--- src/rtl/ez8_pkg.sv ---
// rtl/ez8_pkg.sv - shared constants and state encoding for the ez8 core blocks
package ez8_pkg;

    localparam int PC_W = 12;

    typedef enum logic [1:0] {
        IDLE    = 2'd0,
        REQ     = 2'd1,
        SERVICE = 2'd2
    } irq_state_t;

endpackage

--- src/rtl/prio_enc.sv ---
// rtl/prio_enc.sv - combinational lowest-index-wins priority encoder
// Ports:
//   req  : request vector, bit 0 has the highest priority
//   any  : at least one request bit is set
//   idx  : index of the lowest set bit (0 when any is low)
module prio_enc #(
    parameter  int NUM_IRQ = 4,
    localparam int IDX_W   = (NUM_IRQ > 1) ? $clog2(NUM_IRQ) : 1
) (
    input  logic [NUM_IRQ-1:0] req,
    output logic               any,
    output logic [IDX_W-1:0]   idx
);

    always_comb begin
        any = |req;
        idx = '0;
        // Scan from the top down so the lowest set bit is written last.
        for (int i = NUM_IRQ - 1; i >= 0; i--) begin
            if (req[i]) begin
                idx = IDX_W'(i);
            end
        end
    end

endmodule

--- src/rtl/irq_ctrl.sv ---
// rtl/irq_ctrl.sv - prioritized edge-triggered interrupt controller feeding pc_ctrl
// Ports:
//   clk, reset          : clock, synchronous active-high reset
//   pause               : pipeline stall; freezes the FSM, edge capture continues
//   irq                 : raw request lines, rising edge sets pending
//   mask_wr, mask_data  : enable mask write (1 = enabled)
//   gie_wr, gie_data    : global interrupt enable write
//   safe                : decode reports an instruction boundary with nothing in flight
//   retfie              : return-from-interrupt retiring this cycle
//   int_goto, int_call  : injected call strobe towards pc_ctrl
//   int_addr            : vector address, zero unless int_goto is high
//   in_service          : a handler is running
//   active_id           : line currently requested or serviced
//   pending             : latched requests, software visible
module irq_ctrl
    import ez8_pkg::*;
#(
    parameter  int              NUM_IRQ       = 4,
    parameter  logic [PC_W-1:0] VECTOR_BASE   = 12'h004,
    parameter  int              VECTOR_STRIDE = 4,
    localparam int              ID_W          = (NUM_IRQ > 1) ? $clog2(NUM_IRQ) : 1
) (
    input  logic               clk,
    input  logic               reset,
    input  logic               pause,
    input  logic [NUM_IRQ-1:0] irq,
    input  logic               mask_wr,
    input  logic [NUM_IRQ-1:0] mask_data,
    input  logic               gie_wr,
    input  logic               gie_data,
    input  logic               safe,
    input  logic               retfie,
    output logic               int_goto,
    output logic               int_call,
    output logic [PC_W-1:0]    int_addr,
    output logic               in_service,
    output logic [ID_W-1:0]    active_id,
    output logic [NUM_IRQ-1:0] pending
);

    irq_state_t         state;
    irq_state_t         state_n;
    logic [NUM_IRQ-1:0] irq_d;
    logic [NUM_IRQ-1:0] mask;
    logic               gie;
    logic               edge_armed;
    logic [NUM_IRQ-1:0] rise;
    logic [NUM_IRQ-1:0] clr_vec;
    logic [NUM_IRQ-1:0] eligible;
    logic               enc_any;
    logic [ID_W-1:0]    enc_idx;
    logic               load_id;
    logic               accept;
    logic [PC_W-1:0]    vec_addr;

    // irq_d is cleared by reset, so a line held high through reset would look
    // like a fresh edge on the first cycle out of reset. edge_armed masks that
    // one cycle while irq_d catches up with the real line levels.
    always_ff @(posedge clk) begin
        if (reset) begin
            irq_d      <= '0;
            edge_armed <= 1'b0;
        end else begin
            irq_d      <= irq;
            edge_armed <= 1'b1;
        end
    end

    assign rise = irq & ~irq_d & {NUM_IRQ{edge_armed}};

    always_ff @(posedge clk) begin
        if (reset) begin
            mask <= '0;
            gie  <= 1'b0;
        end else begin
            if (mask_wr) begin
                mask <= mask_data;
            end
            if (gie_wr) begin
                gie <= gie_data;
            end
        end
    end

    assign clr_vec = accept ? (NUM_IRQ'(1) << active_id) : '0;

    // Set is applied after clear so a new edge on the accepted line survives.
    always_ff @(posedge clk) begin
        if (reset) begin
            pending <= '0;
        end else begin
            pending <= (pending & ~clr_vec) | rise;
        end
    end

    assign eligible = pending & mask & {NUM_IRQ{gie}};

    prio_enc #(
        .NUM_IRQ (NUM_IRQ)
    ) u_prio_enc (
        .req (eligible),
        .any (enc_any),
        .idx (enc_idx)
    );

    always_ff @(posedge clk) begin
        if (reset) begin
            state     <= IDLE;
            active_id <= '0;
        end else if (!pause) begin
            state <= state_n;
            if (load_id) begin
                active_id <= enc_idx;
            end
        end
    end

    // Once in REQ the call is committed: mask/gie changes no longer matter.
    always_comb begin
        state_n  = state;
        load_id  = 1'b0;
        accept   = 1'b0;
        int_goto = 1'b0;
        case (state)
            IDLE: begin
                if (enc_any) begin
                    state_n = REQ;
                    load_id = 1'b1;
                end
            end
            REQ: begin
                int_goto = safe & ~pause;
                if (int_goto) begin
                    accept  = 1'b1;
                    state_n = SERVICE;
                end
            end
            SERVICE: begin
                if (retfie) begin
                    state_n = IDLE;
                end
            end
            default: begin
                state_n = IDLE;
            end
        endcase
    end

    // Vector arithmetic is done at PC width so wrap-around falls out naturally.
    assign vec_addr   = VECTOR_BASE + PC_W'(active_id) * PC_W'(VECTOR_STRIDE);
    assign int_addr   = int_goto ? vec_addr : '0;
    assign int_call   = int_goto;
    assign in_service = (state == SERVICE);

endmodule

--- config.mk ---
export PLATFORM = ihp-sg13g2
export DESIGN_NAME = irq_ctrl
export DESIGN_NICKNAME = d
export VERILOG_FILES = /design/src/rtl/ez8_pkg.sv /design/src/rtl/prio_enc.sv /design/src/rtl/irq_ctrl.sv
export SDC_FILE = /design/constraint.sdc
export NUM_CORES = 1
export LEC_CHECK = 0
export BUFFER_PORTS_ARGS = -buffer_cell sg13g2_buf_4
export CAP_MARGIN = 25
export CORE_MARGIN = 20
export CORE_UTILIZATION = 40
export DETAILED_ROUTE_END_ITERATION = 10
export GPL_TIMING_DRIVEN = 0
export HOLD_SLACK_MARGIN = 0.05
export MAX_ROUTING_LAYER = Metal4
export PLACE_DENSITY_LB_ADDON = 0.25
export SLEW_MARGIN = 5
export SYNTH_ARGS = -nofsm -noshare
export SYNTH_HDL_FRONTEND = slang
export SYNTH_SLANG_ARGS = --single-unit
--- constraint.sdc ---
create_clock -name clk -period 0.9 [get_ports clk]
set_input_delay 0.18 -clock clk [delete_from_list [all_inputs] [get_ports clk]]
set_output_delay 0.18 -clock clk [all_outputs]
set_load 0.05 [all_outputs]
# Yosys cells after proc, flatten, opt, wreduce, memory -nomap -nowiden

Index checks and enable logic that the tools add are counted.

Input port bits: 16
Logic and storage cells: 44
Bits in registers: 18
Output and inout port bits: 21

Muxes and demuxes: 16
Equality and inequality tests: 5
Shift operators: 1
Reductions and logical operators: 4
$add $sub $neg: 1
Bitwise logic cells: 10

Operators with widths:

| kind                                            | count |
|---|---|
| bitwise AND 4 bit                               | 5 |
| two-way mux 2 bit                               | 7 |
| inverter 4 bit                                  | 2 |
| two-way mux 1 bit                               | 6 |
| inequality test 2 bit, second input constant    | 3 |
| one-hot mux 2 bit (3 select lines)              | 1 |
| adder 3 x 4 -> 5 bit, first input constant      | 1 |
| two-way mux 5 bit                               | 1 |
| two-way mux 4 bit                               | 1 |
| OR 4 bit                                        | 1 |
| AND reduction 4 bit                             | 1 |
| OR reduction 4 bit                              | 1 |
| << shifter 1 x 2 -> 4 bit, first input constant | 1 |
| == test 2 x 1 -> 1 bit, second input constant   | 1 |
| == test 2 bit, second input constant            | 1 |
| logical NOT 2 bit                               | 1 |
| AND reduction 2 bit                             | 1 |
| bitwise AND 1 bit                               | 1 |
| inverter 1 bit                                  | 1 |

# Logic depth before layout (Yosys ltp)

Gate-level depths: netlist (run 1).

Depth after elaboration: 8
Gate-level depth with buffers: 5
Gate-level depth less buffers: 4

# Cells and area by module

From an unflattened synthesis (run 1), not the netlist that was laid out.

Cell total of the unflattened synthesis: 104
Area, all modules: 1678.3 um^2

By module, submodules not included:

| module   | cells an instance | times used | area each (um^2) | sequential area each (um^2) |
|---|---|---|---|---|
| irq_ctrl | 98                | 1          | 1616.6           | 881.8 |
| prio_enc | 6                 | 1          | 61.7             | 0.0 |

# Least setup slack after synthesis (run 1)

OpenSTA, ideal clock, no wires.

Path type: reg2out
Start point: register state[1]
End point: output int_goto
Cell stages (with the launch flop): 6
Path slack: -0.154 ns
Path buffers: 2
Arrival: 0.874 ns
Data required time: 0.720 ns
Path through: dfrbpq_1 > nor2_2 > nand3_1 > buf_2 > inv_1 > buf_1

Word-level cells in the longest chain between the ends: 2

Ends and longest elaborated chain:

| element                | line            | text |
|---|---|---|
| start, declared        | irq_ctrl.sv:41  | `irq_state_t state;` |
| start signal, assigned | irq_ctrl.sv:111 | `state <= state_n;` |
| == test 2 x 1 -> 1 bit | irq_ctrl.sv:124 | `case (state)` |
| two-way mux 1 bit      | irq_ctrl.sv:124 |  |
| end, declared          | irq_ctrl.sv:33  | `output logic int_goto,` |

Every way passes these cells.

# Worst setup path in the final report (run 1)

Same ends and word-level chain as after synthesis.

==> out/results.tsv, run 1 <==
metric	value	unit
Residual DRC	0	
Worst Tran Pin Value	0.1456	ns
clk buf depth	2	
clock latency on the worst-skew pair	0.18	ns
R2R Setup Slk	0.02	ns
port bufs	26	
Clock Power Share	18.2	%
Yosys cell types	20	
DIE HEIGHT	102.9	microns
R2R depth	5	
share of layout cells above drive strength 1	25.31	%
Power Density	675.4	nW/um^2
gpl congestion	0.6461	
remaining global-route overflow	0	
Setup CP Type	reg -> out	
Site Rows	15	
io pins	37	
Final Max Tran Viols	0	
status	finished, violations left	
sequential fraction of the synthesis area	55.80	%
Reg clk slew, reported paths	0.06	ns
max-fanout violation count	0	
Antenna diodes	0	
Antenna Nets Post-Route	0	
switch share	18.30	%
Setup WS pre-CTS	-0.1806	ns
Layout Nets	178	
mean post-synth cell area	16.29	sq um
Reg power frac	70.9	%
vias per std cell	4.735	
detailed-route via count	767	
largest net degree at the start of global routing	9	
P_leak	91.06	nW
Post-Syn Instances	97	
critical path required time	0.72	ns
Max Cap Viol	0	
f_max	996.1	MHz
internal power	1.300	mW
CP Capture Point	int_goto	
Filler Cells Inserted	175	
Hold WC Path Type	in -> reg	
CTS tree	built	
Worst R2R End	active_id[0]$_SDFFE_PP0P_	
global-route usage over all layers	6.638	%
final setup fails	5	
clk sinks	18	
clock skew	0.007729	ns
peak supply drop	4047	uV
final worst path period share	111.5	%
Crit. End Element	output pin	
core area	3538	sq um
clock root buffer	buf_2	
Tmin final	1.004	ns
Die W	102.9	microns
first-pass GRT wire length	5407	microns
Switch Pwr	0.2914	mW
Max Fanout on Critical Path	6	
Taps Inserted	0	
H-tree depth	2	
final setup margin	-0.1039	ns
Area growth, synth to finish	49.14	%
Cell Area, Synth	1580	sq um
final hold slack	0.1479	ns
CTS buffer count	5	
most common cell after layout, fill and taps aside	buf_4	
power share of the combinational group	10.9	%
failing checks	setup timing	
DIE AREA	10580	sq um
Starting Density	44.67	%
DR pass1 iterations	5	
critical path data arrival time	0.82	ns
Final Hold Fails	0	
unrepaired setup endpoints after global routing	yes	
Total Power	1.592	mW
Worst Setup SP	state[1]$_SDFFE_PP0P_	
vias in the first global route	846	
final WL	3306	microns
CP startpoint kind	register	
HPWL after DPL	2643	microns
Routed WL per cell	20.41	microns
dpl cells	150	
yosys warns	1	
Setup Total Neg Slack	-0.4419	ns
fin cells	162	
initial antenna violation count	0	
Initial DRC Count	36	
commonest cells after routing, fill and taps aside	22 x buf_4, 18 x tiehi, 17 x dfrbpq_1	
R2R Path Start	state[1]$_SDFFE_PP0P_	
Yosys reg bits	18	
Slew headroom	94.19	%
## synthesized netlist by cell type, drive strengths merged
cell,instances,area share (%)
tiehi,1,0.46
nand3b,5,4.0
a21o,1,0.80
o21ai,8,4.6
nor2,5,2.5
a22oi,2,1.4
dfrbpq,18,56
mux2,1,1.1
a21oi,12,6.9
inv,3,1.0
buf,13,6.2
nand2b,6,3.4
nor2b,7,4.0
tielo,1,0.46
nand3,2,1.1
or2,1,0.57
nand2,10,4.6
a221oi,1,0.92
## routing by layer
metal   global-route usage (%)  wire length, microns  vias to the layer above  part of all wire [%]
Metal1                       -                     -                      431                     -
Metal5                       -                     0                        -                     0
Metal2                   12.23                  1846                      309                    56
Metal3                   7.423                  1368                       27                    41
Metal4                       0                    90                        0                   2.7
## flip-flops by register name (all words and copies together), names as in the netlist
name,flops
active_id,2
pending,4
irq_d,4
gie,1
state,2
edge_armed,1
mask,4
## area by class of cell
class                      instances  area (sq um)  area share [%]
buffer                            13         119.8           5.081
clock buffer                       5         45.36           1.925
clock inverter                     2         10.89          0.4619
inverter                           3         21.77          0.9238
multi-input combinational         61         582.4           24.71
sequential                        18         883.6           37.49
tie                               27         196.0           8.314
timing repair buffer              33         497.1           21.09
## how the worst min path moves through the flow
stage / startpoint / endpoint / slack, ns / cells after the start
after global routing: irq[0] / irq_d[0]$_SDFF_PP0_ / 0.12 / 2
final: irq[0] / irq_d[0]$_SDFF_PP0_ / 0.15 / 2
after floorplan: irq[0] / irq_d[0]$_SDFF_PP0_ / 0.27 / 1
after CTS: irq[2] / irq_d[2]$_SDFF_PP0_ / 0.14 / 2
after detailed placement: irq_d[2]$_SDFF_PP0_ / pending[2]$_SDFF_PP0_ / 0.31 / 2
after global placement: irq_d[0]$_SDFF_PP0_ / pending[0]$_SDFF_PP0_ / 0.31 / 2
## logic make-up (layout without fill, tap and decap cells)
family	Yosys count	after routing	share of synthesized area, %
flops	18	18	55.80
mux	1	1	1.148
buf+inv	16	56	7.233
other cells	2	27	0.9185
compound gates	24	24	14.58
simple gates	36	36	20.32
## through the flow
stage	util, %	instance area (sq um)
3_5_place_dp	61.33	2170
3_3_place_gp	60.92	2156
2_1_floorplan	-	1778
5_1_grt	66.62	2357
4_1_cts	66.41	2350
6_report	66.62	2357
## critical path, stage by stage, from the launching register on
cell,delay (ns)
dfrbpq_2,0.20
nor2_2,0.06
nand3_1,0.09
buf_4,0.12
inv_4,0.04
buf_8,0.07
buf_16,0.07
## power groups by stage
stage	logic [mW]	clock network, mW	registers, mW
final	0.174	0.289	1.13
after detailed placement	0.169	0	1.14
after global placement	0.165	0	1.14
after CTS	0.171	0.296	1.13
after floorplan	0.0898	0	1.16
after global routing	0.191	0.333	1.13
## what timing repair did
item | in CTS | in global routing
pin swaps | 6 | 4
setup buffers | 4 | 3
gates resized for setup | 11 | 3
hold buffers | 0 | 0
endpoints found under the setup margin | 9 | 11
(Power assumes the default switching activity.)
==> run 2, diff against run 1 <==
--- a/config.mk
+++ b/config.mk
@@ -7,13 +7,14 @@
 export LEC_CHECK = 0
 export BUFFER_PORTS_ARGS = -buffer_cell sg13g2_buf_4
 export CAP_MARGIN = 25
-export CORE_MARGIN = 20
-export CORE_UTILIZATION = 40
+export CORE_AREA = 20 20 83 86
 export DETAILED_ROUTE_END_ITERATION = 10
+export DIE_AREA = 0 0 103 106
 export GPL_TIMING_DRIVEN = 0
 export HOLD_SLACK_MARGIN = 0.05
 export MAX_ROUTING_LAYER = Metal4
 export PLACE_DENSITY_LB_ADDON = 0.25
+export SETUP_SLACK_MARGIN = 0.2
 export SLEW_MARGIN = 5
 export SYNTH_ARGS = -nofsm -noshare
 export SYNTH_HDL_FRONTEND = slang
==> out/results.tsv, run 2 (synthesis gave the netlist of run 1 again) <==
metric	value	unit	change
commonest cells after routing, fill and taps aside	19 x buf_1, 18 x tiehi, 15 x buf_4, 15 x buf_8		
Area growth, synth to finish	66.13	%	
P_leak	97.30	nW	+6.9%
Cell Area, Placed	2206	sq um	+1.7%
CP startpoint kind	register		
hold_buf cts	0		unchanged
final setup fails	11		+6
initial antenna violation count	0		unchanged
share of layout cells above drive strength 1	32.35	%	+7.0 points
unrepaired setup endpoints after global routing	yes		
HPWL after DPL	2678	microns	+1.3%
Hold WC Path Type	in -> reg		
critical path data arrival time	0.90	ns	+0.08 ns
Routed WL per cell	21.11	microns	+3.4%
Starting Density	41.87	%	-2.8 points
CTS buffer count	5		unchanged
Clock Power Share	18.2	%	about the same
Filler Cells Inserted	175		unchanged
Regs by FF count	irq_d x4, mask x4, pending x4		
Antenna diodes	0		unchanged
final instance area	2625	sq um	+11%
Residual DRC	0		unchanged
final WL	3588	microns	+8.5%
core area	3774	sq um	+6.7%
peak supply drop	6581	uV	+63%
Routed Metal2 length	1978	microns	+7.2%
internal power	1.316	mW	+1.2%
clock root buffer	buf_2		
Final Util	69.57	%	+3.0 points
switch share	18.50	%	+0.19 points
Die W	103	microns	+0.14%
Tmin final	1.075	ns	+0.07109 ns
global-route usage over all layers	6.781	%	+0.14 points
max-fanout violation count	0		unchanged
largest net degree at the start of global routing	9		unchanged
gpl congestion	0.6513		+0.80%
DR pass1 iterations	4		-1
first-pass GRT wire length	5529	microns	+2.3%
Total Power	1.615	mW	+1.5%
Antenna Nets Post-Route	0		unchanged
clk buf depth	2		unchanged
most common cell after layout, fill and taps aside	buf_1		
Power Density	615.2	nW/um^2	-8.9%
Crit. End Element	output pin		
f_max	930.2	MHz	-6.6%
clk sinks	18		unchanged
power share of the combinational group	11.6	%	+0.7 points
final setup margin	-0.1750	ns	-0.07109 ns
DIE AREA	10920	sq um	+3.2%
Layout Nets	186		+4.5%
Slew headroom	93.99	%	-0.21 points
vias per std cell	4.953		+4.6%
Taps Inserted	0		unchanged
failing checks	setup timing		
detailed-route via count	842		+9.8%
Switch Pwr	0.2988	mW	+2.5%
port bufs	26		unchanged
Initial DRC Count	66		+83%
DIE HEIGHT	106	microns	+3.1%
Worst Tran Pin Value	0.1508	ns	+0.005230 ns
Reg clk slew, reported paths	0.06	ns	about the same
clock skew	0.005887	ns	-0.001842 ns
io pins	37		unchanged
clock latency on the worst-skew pair	0.19	ns	about the same
wire length on Metal4	108	microns	+20%
CTS tree	built		
Site Rows	16		+1
Max Cap Viol	0		unchanged
wire length on Metal3	1501	microns	+9.7%
final worst path period share	119.4	%	+7.9 points
H-tree depth	2		unchanged
status	finished, violations left		
Reg power frac	70.3	%	-0.6 points
Final Hold Fails	0		unchanged
vias in the first global route	859		+1.5%
remaining global-route overflow	0		unchanged
critical path required time	0.72	ns	about the same
Setup CP Type	reg -> out		
Max Fanout on Critical Path	6		unchanged
Final Max Tran Viols	0		unchanged
-- run 2: repair_timing --
action	in CTS	in global routing
pin swaps	7	6
setup endpoints to repair	20	20
setup buffers	8	5
resized for setup	18	12
-- run 2: area by class of cell --
type                            count  area [sq um]  area share [%]
Multi-Input combinational cell     61         591.5           22.53
Clock inverter                      2         10.89          0.4147
Tie cell                           27         196.0           7.464
Clock buffer                        5         45.36           1.728
Sequential cell                    18         896.3           34.14
Inverter                            3         21.77          0.8293
Timing Repair Buffer               41         743.9           28.33
Buffer                             13         119.8           4.561
-- run 2: layer usage --
| layer | vias up | part of all wire [%] | global-route usage, % |
|---|---|---|---|
| Metal1 | 450 | - | - |
| Metal2 | 366 | 55 | 12.69 |
| Metal3 | 26 | 42 | 7.406 |
| Metal4 | 0 | 3.0 | 0 |
| Metal5 | - | 0 | - |
-- run 2: power groups by stage --
stage	clock network, mW	logic, mW	registers [mW]
2_1_floorplan	0	0.0903	1.16
6_report	0.293	0.187	1.14
5_1_grt	0.332	0.203	1.14
3_5_place_dp	0	0.169	1.15
3_3_place_gp	0	0.166	1.15
4_1_cts	0.296	0.182	1.14
-- run 2: path summary, 6_finish.rpt --
check / from / to / slack (ns) / cells past startpoint
worst max-delay path: state[1]$_SDFFE_PP0P_ / int_addr[3] / -0.18 / 6
worst max register to register: state[1]$_SDFFE_PP0P_ / pending[1]$_SDFF_PP0_ / -0.15 / 9
worst min-delay path: irq[1] / irq_d[1]$_SDFF_PP0_ / 0.14 / 2
worst min register to register: mask[3]$_SDFFE_PP0P_ / mask[3]$_SDFFE_PP0P_ / 0.33 / 2
-- run 2: through the flow --
step                      setup TNS, ns  instances  setup WS (ns)  hold WS [ns]
after floorplan                       0        122        0.09979        0.2701
after global placement       -0.0006460        148     -0.0006460        0.3061
after detailed placement         -1.085        150        -0.1849        0.3156
after CTS                       -0.7713        165        -0.1611        0.1347
after global routing             -1.624        170        -0.2268        0.1161
final                            -1.167        170        -0.1750        0.1387
-- run 2: critical path, cell delays in order, from the launching register on --
cell	delay (ns)
dfrbpq_2	0.20
nor2_2	0.06
nand3_1	0.09
buf_4	0.10
buf_16	0.08
a21oi_2	0.07
buf_8	0.10
==> run 3, diff against run 2 <==
--- a/config.mk
+++ b/config.mk
@@ -10,6 +10,7 @@
 export CORE_AREA = 20 20 83 86
 export DETAILED_ROUTE_END_ITERATION = 10
 export DIE_AREA = 0 0 103 106
+export GPL_ROUTABILITY_DRIVEN = 1
 export GPL_TIMING_DRIVEN = 0
 export HOLD_SLACK_MARGIN = 0.05
 export MAX_ROUTING_LAYER = Metal4
==> constraint.sdc (replaced) <==
create_clock -name clk -period 1.39 [get_ports clk]
set_input_delay 0.417 -clock clk [delete_from_list [all_inputs] [get_ports clk]]
set_output_delay 0.417 -clock clk [all_outputs]
set_load 0.05 [all_outputs]
==> out/results.tsv, run 3 (synthesis gave the netlist of run 1 again) <==
metric	value	unit	change
status	finished, violations left		
failing checks	setup timing		
max-fanout violation count	0		unchanged
share of layout cells above drive strength 1	25.73	%	-6.6 points
Slew headroom	93.92	%	about the same
Switch Pwr	0.1955	mW	-35%
Reg clk slew, reported paths	0.06	ns	about the same
largest net degree at the start of global routing	9		unchanged
critical path required time	1.45	ns	+0.73 ns
Layout Nets	187		+0.54%
clk sinks	18		unchanged
CTS tree	built		
core area	3774	sq um	unchanged
final instance area	2524	sq um	-3.9%
Max Cap Viol	0		unchanged
io pins	37		unchanged
Crit. End Element	register		
Tmin final	1.457	ns	
Die W	103	microns	unchanged
CP startpoint kind	input port		
detailed-route via count	842		unchanged
Starting Density	41.87	%	unchanged
Routed WL per cell	20.72	microns	-1.8%
power share of the combinational group	11.9	%	+0.3 points
peak supply drop	4862	uV	-26%
remaining global-route overflow	0		unchanged
final worst path period share	104.8	%	
critical path data arrival time	1.52	ns	+0.62 ns
Final Util	66.88	%	-2.7 points
Site Rows	16		unchanged
Hold WC Path Type	reg -> reg		
gpl congestion	0.6651		+2.1%
DIE AREA	10920	sq um	unchanged
clock latency on the worst-skew pair	0.19	ns	about the same
Power Density	414.4	nW/um^2	-33%
Regs by FF count	irq_d x4, mask x4, pending x4		
Clock Power Share	18.2	%	about the same
initial antenna violation count	0		unchanged
global-route usage over all layers	6.876	%	+0.095 points
first-pass GRT wire length	5616	microns	+1.6%
hold_buf cts	0		unchanged
Antenna diodes	0		unchanged
switch share	18.69	%	+0.19 points
Worst Tran Pin Value	0.1525	ns	+0.001732 ns
Antenna Nets Post-Route	0		unchanged
final setup margin	-0.06727	ns	+0.1077 ns
DR pass1 iterations	4		unchanged
final hold slack	0.3201	ns	+0.1814 ns
Initial DRC Count	40		-39%
Cell Area, Placed	2194	sq um	-0.58%
clk buf depth	2		unchanged
H-tree depth	2		unchanged
vias in the first global route	837		-2.6%
Max Fanout on Critical Path	3		-3
Taps Inserted	0		unchanged
Residual DRC	0		unchanged
unrepaired setup endpoints after global routing	yes		
final setup fails	4		-7
clock skew	0.007914	ns	+0.002027 ns
final WL	3543	microns	-1.3%
Area growth, synth to finish	59.70	%	
port bufs	26		unchanged
DIE HEIGHT	106	microns	unchanged
R2R Setup Slk	-0.02	ns	+0.13 ns
CTS buffer count	5		unchanged
Reg power frac	69.9	%	-0.4 points
internal power	0.8502	mW	-35%
Total Power	1.046	mW	-35%
P_leak	100.6	nW	+3.4%
HPWL after DPL	2757	microns	+2.9%
Final Max Tran Viols	0		unchanged
vias per std cell	4.924		-0.58%
Final Hold Fails	0		unchanged
f_max	686.2	MHz	
Setup CP Type	in -> reg		
commonest cells after routing, fill and taps aside	21 x buf_4, 21 x buf_1, 18 x dfrbpq_1, 18 x tiehi, 11 x a21oi_1		
Filler Cells Inserted	178		+1.7%
clock root buffer	buf_2		
[run 3: changes by cell type in the layout (fill, tap and decap cells not counted), moves of 2 or more]
| cell | previous run | this run |
|---|---|---|
| buf_1 | 19 | 21 |
| buf_2 | 7 | 10 |
| buf_4 | 15 | 21 |
| buf_8 | 15 | 4 |
| dfrbpq_1 | 10 | 18 |
| dfrbpq_2 | 8 | 0 |
[run 3: critical path, stage by stage]
cell and delay [ns]:
buf_16 0.06, nor2_2 0.05, buf_1 0.08, buf_1 0.06, buf_1 0.07, buf_2 0.08, buf_2 0.07, buf_2 0.07
buf_1 0.06, buf_1 0.07, nand3b_1 0.15, a21o_1 0.16, buf_1 0.07, a21oi_1 0.06
[run 3: layout make-up]
class	instances	area [sq um]	share of cell area (%)
Timing Repair Buffer	42	658.6	26.10
Buffer	13	119.8	4.745
Tie cell	27	196.0	7.764
Sequential cell	18	881.8	34.94
Clock buffer	5	45.36	1.797
Multi-Input combinational cell	61	582.4	23.08
Clock inverter	2	10.89	0.4313
Inverter	3	29.03	1.150
[run 3: power groups by stage]
stage	clock network [mW]	logic, mW	registers (mW)
after floorplan	0	0.0583	0.750
after global placement	0	0.107	0.741
after detailed placement	0	0.110	0.741
after CTS	0.197	0.120	0.730
after global routing	0.219	0.135	0.730
final	0.191	0.125	0.730
[run 3: repair_timing]
item                       in CTS  in global routing
gates resized for setup        12                  6
cloned                          0                  0
setup buffers                  12                  2
setup endpoints to repair       5                  8
pin swaps                       2                  2
[run 3: stage by stage]
stage,TNS (ns),cells,setup slack [ns]
2_1_floorplan,0,122,0.1231
3_3_place_gp,0,148,0.02189
3_5_place_dp,-0.6486,150,-0.1848
4_1_cts,-0.03066,169,-0.01323
5_1_grt,-0.3702,171,-0.08722
6_report,-0.1433,171,-0.06727
[run 3: final timing paths]
check / to / startpoint / cells after the start
setup / recovery: state[0]$_SDFFE_PP0P_ / pause / 14
hold / removal: pending[0]$_SDFF_PP0_ / irq_d[0]$_SDFF_PP0_ / 2
setup reg to reg: state[0]$_SDFFE_PP0P_ / state[1]$_SDFFE_PP0P_ / 13
hold reg to reg: pending[0]$_SDFF_PP0_ / irq_d[0]$_SDFF_PP0_ / 2
[run 3: routing by layer]
metal | up-vias | GRT usage [%] | wire (microns)
Metal5 | - | - | 0
Metal4 | 0 | 0 | 70
Metal3 | 23 | 7.702 | 1583
Metal2 | 371 | 12.60 | 1889
Metal1 | 448 | - | -
